## config.mk

```make
export PLATFORM = ihp-sg13g2
export DESIGN_NAME = agmv_control_unit
export DESIGN_NICKNAME = d
export VERILOG_FILES = /design/src/rtl/agmv_control_unit.sv
export SDC_FILE = /design/constraint.sdc
export NUM_CORES = 1
export LEC_CHECK = 0
export BUFFER_PORTS_ARGS = -buffer_cell sg13g2_buf_2
export CAP_MARGIN = 20
export CELL_PAD_IN_SITES_DETAIL_PLACEMENT = 1
export CELL_PAD_IN_SITES_GLOBAL_PLACEMENT = 1
export CORE_UTILIZATION = 30
export CTS_CLUSTER_DIAMETER = 100
export DETAILED_ROUTE_END_ITERATION = 10
export PLACE_DENSITY = 0.72
export SETUP_SLACK_MARGIN = 0.02
export SYNTH_ARGS = -nofsm -noshare
export SYNTH_HDL_FRONTEND = slang
export SYNTH_SLANG_ARGS = --single-unit
```

## constraint.sdc

```tcl
create_clock -name clk -period 1.6 [get_ports clk]
set_input_delay 0.16 -clock clk [delete_from_list [all_inputs] [get_ports clk]]
set_output_delay 0.16 -clock clk [all_outputs]
set_load 0.1 [all_outputs]
```

## src/rtl/agmv_control_unit.sv

```systemverilog
// Multi-cycle control FSM for the AGM-V 8-bit core: fetches a 3-byte command
// word through the MAR, decodes the path type, and sequences EXEC/WB/branch.
module agmv_control_unit #(
  parameter logic [7:0] HALT_OPCODE = 8'hFF
) (
  input  logic        clk,
  input  logic        rst,
  input  logic [7:0]  mem_data,
  input  logic        mem_ready,
  input  logic        cmp_eq,
  output logic        mar_load,
  output logic        ir_load,
  output logic        pc_inc,
  output logic        pc_load,
  output logic [7:0]  pc_target,
  output logic [23:0] command_word,
  output logic [7:0]  opcode_out,
  output logic [1:0]  path_type,
  output logic [5:0]  alu_op,
  output logic        alu_src_imm,
  output logic [7:0]  imm,
  output logic [7:0]  adr_1,
  output logic [7:0]  adr_2,
  output logic [7:0]  adr_3,
  output logic        reg_we,
  output logic        ready_reg_flag,
  output logic        halted,
  output logic [7:0]  state_out
);

  localparam logic [2:0] S_RESET  = 3'd0;
  localparam logic [2:0] S_FADDR  = 3'd1;
  localparam logic [2:0] S_FDATA  = 3'd2;
  localparam logic [2:0] S_DECODE = 3'd3;
  localparam logic [2:0] S_EXEC   = 3'd4;
  localparam logic [2:0] S_WB     = 3'd5;
  localparam logic [2:0] S_HALT   = 3'd6;

  logic [2:0]  state_q, state_d;
  logic [1:0]  bcnt_q, bcnt_d;
  logic [23:0] cmd_q, cmd_d;

  logic [7:0] opcode;
  logic [7:0] byte1;
  logic [7:0] byte2;
  logic       branch_taken;

  assign opcode = cmd_q[23:16];
  assign byte1  = cmd_q[15:8];
  assign byte2  = cmd_q[7:0];

  // Memory handshake: in FDATA, mem_data is consumed on the rising edge where
  // mem_ready=1; while mem_ready=0 the FSM holds FDATA with every strobe low.
  always_comb begin
    state_d = state_q;
    bcnt_d  = bcnt_q;
    cmd_d   = cmd_q;
    case (state_q)
      S_RESET: begin
        state_d = S_FADDR;
        bcnt_d  = 2'd0;
      end
      S_FADDR: state_d = S_FDATA;
      S_FDATA: begin
        if (mem_ready) begin
          case (bcnt_q)
            2'd0:    cmd_d[23:16] = mem_data;
            2'd1:    cmd_d[15:8]  = mem_data;
            default: cmd_d[7:0]   = mem_data;
          endcase
          if (bcnt_q < 2'd2) begin
            bcnt_d  = bcnt_q + 2'd1;
            state_d = S_FADDR;
          end else begin
            bcnt_d  = 2'd0;
            state_d = S_DECODE;
          end
        end
      end
      S_DECODE: begin
        if (opcode[7:6] == 2'b11) begin
          state_d = (opcode == HALT_OPCODE) ? S_HALT : S_FADDR;
        end else begin
          state_d = S_EXEC;
        end
      end
      S_EXEC:  state_d = (opcode[7:6] == 2'b10) ? S_FADDR : S_WB;
      S_WB:    state_d = S_FADDR;
      S_HALT:  state_d = S_HALT;
      default: state_d = S_RESET;
    endcase
  end

  always_ff @(posedge clk) begin
    if (rst) begin
      state_q <= S_RESET;
      bcnt_q  <= 2'd0;
      cmd_q   <= 24'd0;
    end else begin
      state_q <= state_d;
      bcnt_q  <= bcnt_d;
      cmd_q   <= cmd_d;
    end
  end

  // Field decode is purely combinational; the command word is frozen from
  // DECODE through WB, so these fields are stable for the whole execution.
  always_comb begin
    adr_1       = 8'd0;
    adr_2       = 8'd0;
    adr_3       = 8'd0;
    imm         = 8'd0;
    pc_target   = 8'd0;
    alu_src_imm = 1'b0;
    case (opcode[7:6])
      2'b00: begin
        adr_3 = {4'd0, byte1[7:4]};
        adr_1 = {4'd0, byte1[3:0]};
        adr_2 = {4'd0, byte2[7:4]};
      end
      2'b01: begin
        adr_3       = {4'd0, byte1[7:4]};
        adr_1       = {4'd0, byte1[3:0]};
        imm         = byte2;
        alu_src_imm = 1'b1;
      end
      2'b10: begin
        adr_1     = {4'd0, byte1[3:0]};
        adr_2     = {4'd0, byte1[7:4]};
        pc_target = byte2;
      end
      default: ;
    endcase
  end

  assign branch_taken = (opcode[7:6] == 2'b10) && (!opcode[0] || cmp_eq);

  assign mar_load       = (state_q == S_FADDR);
  assign pc_inc         = (state_q == S_FDATA) && mem_ready;
  assign ir_load        = (state_q == S_FDATA) && mem_ready && (bcnt_q == 2'd0);
  assign pc_load        = (state_q == S_EXEC) && branch_taken;
  assign reg_we         = (state_q == S_WB);
  assign ready_reg_flag = (state_q == S_WB);
  assign halted         = (state_q == S_HALT);

  assign command_word = cmd_q;
  assign opcode_out   = opcode;
  assign path_type    = opcode[7:6];
  assign alu_op       = opcode[5:0];
  assign state_out    = {5'd0, state_q};

endmodule

```

# Word level (Yosys, flattened, before mapping)
# Cells that the tools add are included.
# classes
reduce_logical	18
shift	0
n_eq_ne	12
muxes	15
addsub	1
n_mul	0
div_mod_pow	0
n_lt_le_gt_ge	1
bitwise	1
# op_table
op	count
one-hot mux 3 bit (6 select lines)	1
2-to-1 mux 8 bit	2
2-to-1 mux 3 bit	4
== test 3 bit, second input constant	3
AND reduction 3 bit	3
== test 8 bit, second input constant	1
2-to-1 mux 4 bit	2
one-hot mux 4 bit (2 select lines)	1
== test 3 x 2 -> 1 bit, second input constant	2
2-to-1 mux 2 bit	3
OR reduction 2 bit	3
== test 2 x 1 -> 1 bit, second input constant	2
== test 2 bit, second input constant	2
logical AND 1 bit	4
logical NOT 2 bit	2
one-hot mux 2 bit (2 select lines)	1
== test 3 x 1 -> 1 bit, second input constant	1
logical NOT 3 bit	1
OR reduction 3 bit	1
adder 2 x 1 -> 2 bit, second input constant	1
< comparator 2 bit, second input constant	1
!= test 2 bit, second input constant	1
AND reduction 2 bit	1
nonzero test 2 bit	1
4 further kinds	4
# totals
latchBits	0
inputBits	12
mem_bits_rw	0
word_cells	53
output_inout_bits	96
mem_bits_ro	0
mem_count	0
register_bits	29

# Logic depth before layout (Yosys ltp)
# Gate-level depths: netlist of the first run.
# depth
ltp_word	4
depth_mapped	6
depth_no_buf	4

# Least setup slack after synthesis of the first run
# Ideal clock, no wire load.
# synth_path
kind	register -> output
from	register cmd_q[22], in the netlist command_word[22]
to	output imm[0]
n_path_buf	1
stages_incl_launch_ff	4
arrival_ns	1.964
setup_slack_ns	-0.524
t_required_ns	1.440
path_cell_list	dfrbpq_1 > buf_8 > nor2b_1 > and2_1
# synth_between
elab_chain_cells	2
# synth_lines
element	line_no	rtl
from (decl)	41	logic [23:0] cmd_q, cmd_d;
from (signal assigned)	102	cmd_q <= cmd_d;
== test 2 x 1 -> 1 bit	115	case (opcode[7:6])
2-to-1 mux 8 bit	115	
to (decl)	21	output logic [7:0] imm,
# No other way between the ends.

# Worst setup path after layout of the first run
# layout_path
from	register cmd_q[23], in the netlist command_word[23]
to	output adr_2[2]
# layout_between
elab_chain_cells	2
word_cells_on_any_way	3
cone_classes	eq/ne: 1; mux: 1; reduce/logical: 1
# layout_lines
element	line_no	rtl
== test 2 bit or logical NOT 2 bit (tied branches)	115	
one-hot mux 4 bit (2 select lines) *	115	
to (decl)	23	output logic [7:0] adr_2,
# Every way passes the cells marked *; elsewhere a longest branch is shown, timed or not.

==> qor.txt, run 1 <==
Mapped Area: 3230 sq um
Arr. time, crit path: 1.20 ns
Number of I/O port buffers: 90
Inst Count DP: 313
Finished Layout Cells: 329
Max-fanout violation count: 0
Htree depth: 3
Final setup viols: 0
Crit-path cells: buf_1 > buf_1 > nand2_1 > a21oi_1 > buf_2
Beginning of the worst hold path: rst
Post-CTS setup buffers: 0
Worst-path fanout max: 8
Cts hold-fix bufs: 0
Tap Cells: 0
Total number of vias: 1530
Worst clock skew: 0.00455 ns
CTS Root Buffer Type: buf_4
DRT iter0 DRCs: 105
Seq cells post-synth: 29
Sequential fraction of the synthesis area: 0.440
Synth unique cells: 25
Grt ovf: 0
CP Class: flop to output pin
Top cell type's share of synthesized area: 0.440
PwrDens: 390 nW/um^2
IO Pins: 108
Post-route ant nets: 0
Later-pin clock latency in the skew report: 0.23 ns
Most used cell, CP: buf_1
Design area: 4600 sq um
Dpl hpwl: 6970 um
Synth-to-layout area growth: 42.4%
Top post-synthesis cells by area: dfrbpq_1 (44%), mux2_1 (13%), nor2b_1 (9.6%)
Worst-margin pin slew: 0.295 ns
Post-cts resize count: 0
Initial antenna violation count: 0
# nets final: 336
Global-route wire length before repair: 12900 um
Fin Hold WS: 0.112 ns
CP startpoint kind: flop
Die H: 139 um
Outcome: finished, final reports clean
Hold endpoint: command_word[16]
Fmax: 0.733 GHz
Dominant synthesized flop cell: dfrbpq_1
First-pass detailed-route iteration total: 4
Layout cell share with drive strength beyond 1: 0.347
Rel. slew slack: 0.882
Max Cap Violations: 0
Fin Setup TNS: 0 ns
Syn Area/Cell: 15.6 sq um
Final wirelength: 8470 um
Reg clk slew, reported paths: 0.04 ns
Synth Warn #: 1
Final min period: 1.36 ns
Hold Path Stages: 2
Drt via density: 4.65
DR DRC count: 0
CP max stage delay: 0.24 ns
Placed Area: 4420 sq um
CTS sink count: 29
TritonCTS buffer count: 9
# diodes: 0
Crit end category: output pin
Row Count: 27
Crit Reg-Reg Startpoint: state_q[0]
Routed len/inst: 25.8 um
FF-to-FF End: command_word[20]
R2r worst-path depth: 5
Core Footprint: 10500 sq um
CTS tree: built
Leakage: 372 nW
Critical-path top delay cell: buf_2
RSZ-0062 raised after global routing: no
Reg2Reg Setup Slack: 0.39 ns
Initial Util: 0.306
Total power: 1.79 mW
Synth area leader: dfrbpq_1
Fin crit share: 0.853
Cell family with most CP delay: buffers and inverters
Min-Delay Path Class: input pin to flop
Worst vdd ir: 2.39 mV
WP data required: 1.44 ns
Vias in the first global route: 1730
Post-synthesis cell count: 207
Die width: 139 um
Die ar.: 19200 sq um
RePlAce Congestion: 0.565
Final Hold Viols: 0
GRT Util Overall: 0.0628
Clock buffer depth: 2
CP Buf/Inv Count: 3
Pin count of the biggest net entering global routing: 9
Fin. max-slew vios: 0
worst max path at each step:
stage | depth (start not counted) | slack, ns | start | to
6_report | 5 | 0.24 | command_word[23] | adr_2[2]
2_1_floorplan | 3 | 0.03 | state_q[1] | halted
4_1_cts | 5 | 0.21 | command_word[23] | adr_2[2]
3_3_place_gp | 5 | 0.47 | state_q[0] | command_word[23]
5_1_grt | 4 | 0.11 | state_q[0] | ir_load
3_5_place_dp | 5 | 0.41 | state_q[0] | command_word[20]
cells in the final DEF (no fill, tap or decap):
cell / count
nor2b_2: 2
nand4_1: 5
nor2b_1: 33
nand3b_1: 2
a22oi_1: 1
nand3_1: 1
dfrbpq_2: 2
nor3_2: 1
and2_1: 13
tiehi: 29
inv_1: 5
mux2_1: 24
or2_1: 1
nor3_1: 2
nor2_2: 2
buf_16: 8
and2_2: 8
buf_4: 9
tielo: 17
nor2_1: 6
o21ai_1: 2
buf_2: 82
buf_1: 21
and3_1: 2
dfrbpq_1: 27
a21oi_1: 9
nand2_1: 8
nand2b_1: 7
power by group:
| part | internal (mW) | total (mW) | switching (mW) |
|---|---|---|---|
| Combinational | 0.0673 | 0.356 | 0.289 |
| Clock | 0.239 | 0.424 | 0.185 |
| Sequential | 1.00 | 1.01 | 0.0117 |
routing by layer:
metal / part of all wire / vias up / global-route usage / routed length, um
Metal1: - / 855 / - / -
Metal2: 0.57 / 659 / 0.168 / 4820
Metal3: 0.42 / 16 / 0.0924 / 3570
Metal4: 0.0096 / 0 / 0 / 81
Metal5: 0 / - / 0 / 0
synth_stat cells (2+ instances only):
master     n
nor2_1     7
nor2b_1   34
and3_1     2
and2_1    21
nand4_1    5
nor3_1     3
inv_1      2
o21ai_1    2
buf_8      2
dfrbpq_1  29
buf_1     38
nand2_1    8
nand3b_1   2
a21oi_1    9
mux2_1    24
buf_4      4
nand2b_1   7
cells by family (layout without fill, tap and decap cells):
group           Yosys count  after routing  share of synthesized area
simple gates             93             93                      0.262
buf+inv                  47            125                      0.124
flops                    29             29                      0.440
mux                      24             24                      0.135
compound gates           12             12                     0.0343
other cells               2             46                    0.00450
area by class of cell:
type	count	area [sq um]
timing repair buffer	107	1230
multi-input combinational	129	1420
tie	46	334
fill	761	5940
clock buffer	13	160
sequential	29	1420
clock inverter	3	16.3
inverter	2	10.9
metrics by stage:
stage	setup WS, ns	util
floorplan	0.0309	-
global placement	0.467	0.420
detailed placement	0.410	0.420
CTS	0.208	0.436
global route	0.112	0.436
finish	0.235	0.436
sequential cells by signal, indices dropped and copies added (netlist names):
register and flops:
state_q 3, bcnt_q 2, command_word 24
Note: power is estimated with default switching activity, not from simulation.
==> run 2: changes to the inputs <==
BUFFER_PORTS_ARGS = -buffer_cell sg13g2_buf_4   (was -buffer_cell sg13g2_buf_2)
==> run 2 against run 1 <==
  * Maximum frequency is 1.3% lower
  * Largest power group unchanged
  * Clock skew is 0.0010 ns lower
  * Register-to-register slack better by 0.07 ns
  * Power is 2.1% higher
  * Sequential power hardly changed
  * Utilization is 2.0 points higher
  * Cell count is 0.61% higher
  * Routed wire length is 2.3% higher
  * Die area stayed put
  * Critical path type unchanged
  * Largest cell class is now buffers
  * Hold slack worse by 0.031 ns
==> qor.txt, run 2 (same netlist as run 1, synthesis figures left out) <==
Pin count of the biggest net entering global routing: 9
Die width: 139 um
# fillers: 762
Die H: 139 um
Worst clock skew: 0.00355 ns
Post-CTS setup buffers: 0
Most common cell after layout, fill and taps aside: buf_4
Initial antenna violation count: 0
Synth-to-layout area growth: 49.0%
Final min period: 1.38 ns
Final setup viols: 0
Fin Setup TNS: 0 ns
Max Cap Violations: 0
Cts hold-fix bufs: 0
Clock buffer depth: 2
Dpl hpwl: 7100 um
Grt ovf: 0
GRT Util Overall: 0.0635
Row Count: 27
Worst-margin pin slew: 0.224 ns
Routed len/inst: 26.2 um
Inst Count DP: 315
Leakage: 361 nW
TritonCTS buffer count: 9
Htree depth: 3
CTS sink count: 29
Cell family with most CP delay: buffers and inverters
Drt via density: 4.77
Flop pwr share: 0.553
Global-route wire length before repair: 13000 um
Tap Cells: 0
CP startpoint kind: flop
IO Pins: 108
Fmax: 0.723 GHz
Finished Layout Cells: 331
DRT iter0 DRCs: 84
CTS tree: built
Die ar.: 19200 sq um
Number of I/O port buffers: 90
Place WS: 0.438 ns
CP max stage delay: 0.21 ns
Final Hold Viols: 0
Most frequent cells in the layout: buf_4 (99), nor2b_1 (33), tiehi (29)
CP Class: flop to output pin
Fin. max-slew vios: 0
Most used cell, CP: buf_1
Core Footprint: 10500 sq um
PwrDens: 381 nW/um^2
# diodes: 0
Net Sw Power: 0.500 mW
Final core occ: 0.457
Critical-path top delay cell: dfrbpq_2
Combinational power share: 0.210
Vias in the first global route: 1684
RSZ-0062 raised after global routing: no
DR DRC count: 0
Worst vdd ir: 3.69 mV
WP data required: 1.44 ns
Later-pin clock latency in the skew report: 0.22 ns
Max FFs per register: 24
Rel. slew slack: 0.911
Final wirelength: 8670 um
Max-fanout violation count: 0
Fin crit share: 0.864
Clk network pwr share: 0.237
Reg clk slew, reported paths: 0.04 ns
Cell internal pwr: 1.33 mW
Initial Util: 0.306
Worst-path fanout max: 7
Crit end category: output pin
Sw Ratio: 0.273
# nets final: 338
Crit-path cells: buf_1 > nor2b_2 > buf_1 > and2_1 > buf_4
Setup ws final: 0.217 ns
Layout cell share with drive strength beyond 1: 0.344
Total power: 1.83 mW
Arr. time, crit path: 1.22 ns
Min-Delay Path Class: input pin to flop
RePlAce Congestion: 0.555
Post-cts resize count: 0
CP Buf/Inv Count: 3
First-pass detailed-route iteration total: 4
Post-route ant nets: 0
Total number of vias: 1580
Outcome: finished, final reports clean
CTS Root Buffer Type: buf_4
-- run 2: power groups by stage --
stage          Sequential [mW]  Combinational, mW  Clock (mW)
3_5_place_dp              1.03              0.382           0
4_1_cts                   1.01              0.383       0.448
6_report                  1.01              0.384       0.434
3_3_place_gp              1.03              0.380           0
5_1_grt                   1.02              0.402       0.489
2_1_floorplan             1.08              0.260           0
-- run 2: path summary, 6_finish.rpt --
path	slack, ns	cells past startpoint	from	endpoint
max	0.22	5	command_word[23]	pc_target[6]
min	0.08	2	rst	command_word[16]
max reg2reg	0.46	5	state_q[0]	command_word[3]
min reg2reg	0.33	2	bcnt_q[0]	bcnt_q[0]
-- run 2: area by class of cell --
class | instances | area, sq um | share of cell area
timing repair buffer | 109 | 1440 | 0.300
sequential | 29 | 1420 | 0.296
multi-input combinational | 129 | 1420 | 0.295
tie | 46 | 334 | 0.0694
clock buffer | 13 | 160 | 0.0332
clock inverter | 3 | 16.3 | 0.00339
inverter | 2 | 10.9 | 0.00226
-- run 2: per-layer routing --
metal | vias up | GRT usage | wire, um
Metal4 | 0 | 0 | 57
Metal1 | 858 | - | -
Metal3 | 10 | 0.100 | 3890
Metal2 | 712 | 0.161 | 4730
Metal5 | - | 0 | 0
-- run 2: worst register-to-register path: cells and delay by family, from the launching register on --
family                 cells  stage delay [ns]
and+or+nand+nor            3             0.47
buffers and inverters      1             0.19
muxes                      1             0.16
DFF                        1             0.20
-- run 2: per-stage QoR --
stage	instance area, sq um	hold WS (ns)
finish	4810	0.0818
global route	4810	0.0596
CTS	4810	0.0745
detailed placement	4630	0.314
global placement	4630	0.300
floorplan	3580	0.286
==> run 3: changes to the inputs <==
CELL_PAD_IN_SITES_DETAIL_PLACEMENT = 0   (was 1)
CORE_ASPECT_RATIO = 1.75   (was not set)
clock period = 1.3 ns   (was 1.6 ns; I/O delays follow)
==> run 3 against run 2 <==
  * Utilization increased by 1.5 points
  * Routed wire length decreased by 1.8%
  * First-iteration DRC count decreased by 9.5%
  * Non-clock buffer count unchanged
  * Sequential cell count unchanged
  * Largest cell class is now multi-input gates
==> qor.txt, run 3 (same netlist as run 1, synthesis figures left out) <==
Outcome: finished, final reports clean
Hold Path Stages: 2
PwrDens: 459 nW/um^2
Later-pin clock latency in the skew report: 0.22 ns
CP Class: flop to output pin
Initial Util: 0.314
TritonCTS buffer count: 9
Beginning of the worst hold path: rst
Final min period: 1.19 ns
CP max stage delay: 0.23 ns
FF-to-FF End: command_word[12]
CP startpoint kind: flop
Layout cell share with drive strength beyond 1: 0.398
Fin Hold WS: 0.0746 ns
CTS Root Buffer Type: buf_4
Hold endpoint: command_word[15]
Min-Delay Path Class: input pin to flop
Reg2Reg Setup Slack: 0.18 ns
Cell family with most CP delay: buffers and inverters
Global-route wire length before repair: 12300 um
Dpl hpwl: 7200 um
# nets final: 338
Cell internal pwr: 1.63 mW
Crit Reg-Reg Startpoint: state_q[0]
# fillers: 646
# diodes: 0
DRT iter0 DRCs: 76
CTS tree: built
Post-CTS setup buffers: 0
WP data required: 1.17 ns
Most common cell after layout, fill and taps aside: buf_4
Post-route ant nets: 0
Tap Cells: 0
Metal3 wire length: 3230 um
Final Hold Viols: 0
Arr. time, crit path: 1.06 ns
Max FFs per register: 24
Net Sw Power: 0.597 mW
Worst-margin pin slew: 0.265 ns
Fin crit share: 0.914
Sw Ratio: 0.268
Final wirelength: 8520 um
Total power: 2.22 mW
Die width: 113 um
Clk network pwr share: 0.224
Fin Setup TNS: 0 ns
CP Buf/Inv Count: 2
Worst vdd ir: 13.1 mV
Max-fanout violation count: 0
Die H: 172 um
Rel. slew slack: 0.894
CTS sink count: 29
GRT Util Overall: 0.0612
First-pass detailed-route iteration total: 4
Max Cap Violations: 0
Worst-path fanout max: 7
DR DRC count: 0
Synth-to-layout area growth: 50.3%
FF+latch area: 1430 sq um
Drt via density: 4.70
Fin. max-slew vios: 0
WL Metal2: 5250 um
Pin count of the biggest net entering global routing: 9
Reg clk slew, reported paths: 0.04 ns
RSZ-0062 raised after global routing: no
Fmax: 0.842 GHz
Routed len/inst: 25.9 um
Core Footprint: 10300 sq um
RePlAce Congestion: 0.515
Die ar.: 19500 sq um
IO Pins: 108
Total number of vias: 1546
Critical-path top delay cell: dfrbpq_2
Most frequent cells in the layout: buf_4 (99), nor2b_1 (29), tiehi (29)
Vias in the first global route: 1622
Htree depth: 3
Number of I/O port buffers: 90
Crit end category: output pin
Metal4 WL: 33 um
Multi-input logic area: 1460 sq um
Grt ovf: 0
R2r worst-path depth: 5
Combinational power share: 0.212
Final setup viols: 0
Leakage: 370 nW
Worst clock skew: 0.00261 ns
Row Count: 35
Final core occ: 0.471
Clock buffer depth: 2
Initial antenna violation count: 0
Crit-path cells: nor2b_2 > buf_2 > and2_2 > buf_4
Flop pwr share: 0.564
## run 3: worst max path at each step
stage | start | end | slack, ns | cells past startpoint
2_1_floorplan | command_word[22] | imm[0] | -0.12 | 3
6_report | command_word[22] | imm[1] | 0.11 | 4
3_3_place_gp | state_q[0] | command_word[13] | 0.20 | 5
3_5_place_dp | state_q[0] | command_word[12] | 0.19 | 5
4_1_cts | command_word[23] | adr_2[2] | 0.05 | 5
5_1_grt | command_word[23] | adr_2[2] | 0.02 | 5
## run 3: repair_timing
| action | CTS | global route |
|---|---|---|
| hold buffers | 0 | 0 |
| setup endpoints to repair | 0 | 12 |
| resized for setup | 0 | 4 |
## run 3: per-layer routing
layer / up-vias / part of all wire / track usage
Metal1: 858 / - / -
Metal3: 12 / 0.38 / 0.0780
Metal2: 676 / 0.62 / 0.178
Metal5: - / 0 / 0
Metal4: 0 / 0.0039 / 0
## run 3: area by class of cell
cell class / count / share of cell area
clock buffer: 11 / 0.0299
clock inverter: 3 / 0.00337
inverter: 2 / 0.00224
multi-input combinational: 129 / 0.302
sequential: 29 / 0.295
tie: 46 / 0.0688
timing repair buffer: 109 / 0.299
## run 3: power groups by stage
| stage | logic (mW) | registers (mW) | clock network [mW] |
|---|---|---|---|
| finish | 0.472 | 1.25 | 0.498 |
| global route | 0.496 | 1.25 | 0.563 |
| CTS | 0.472 | 1.25 | 0.514 |
| detailed placement | 0.471 | 1.27 | 0 |
| global placement | 0.472 | 1.27 | 0 |
| floorplan | 0.321 | 1.33 | 0 |
## run 3: metrics by stage
step / instance area, sq um / worst slack [ns] / std cells
floorplan: 3640 / -0.124 / 251
global placement: 4680 / 0.201 / 315
detailed placement: 4680 / 0.189 / 315
CTS: 4840 / 0.0455 / 329
global route: 4850 / 0.0241 / 329
finish: 4850 / 0.112 / 329
## run 3: worst reg2reg max path, stage delays in order, from the launching register on
cell and delay [ns]:
dfrbpq_2 0.20, nor2_2 0.14, nand4_1 0.20, buf_1 0.19, mux2_1 0.17, nor2b_1 0.10
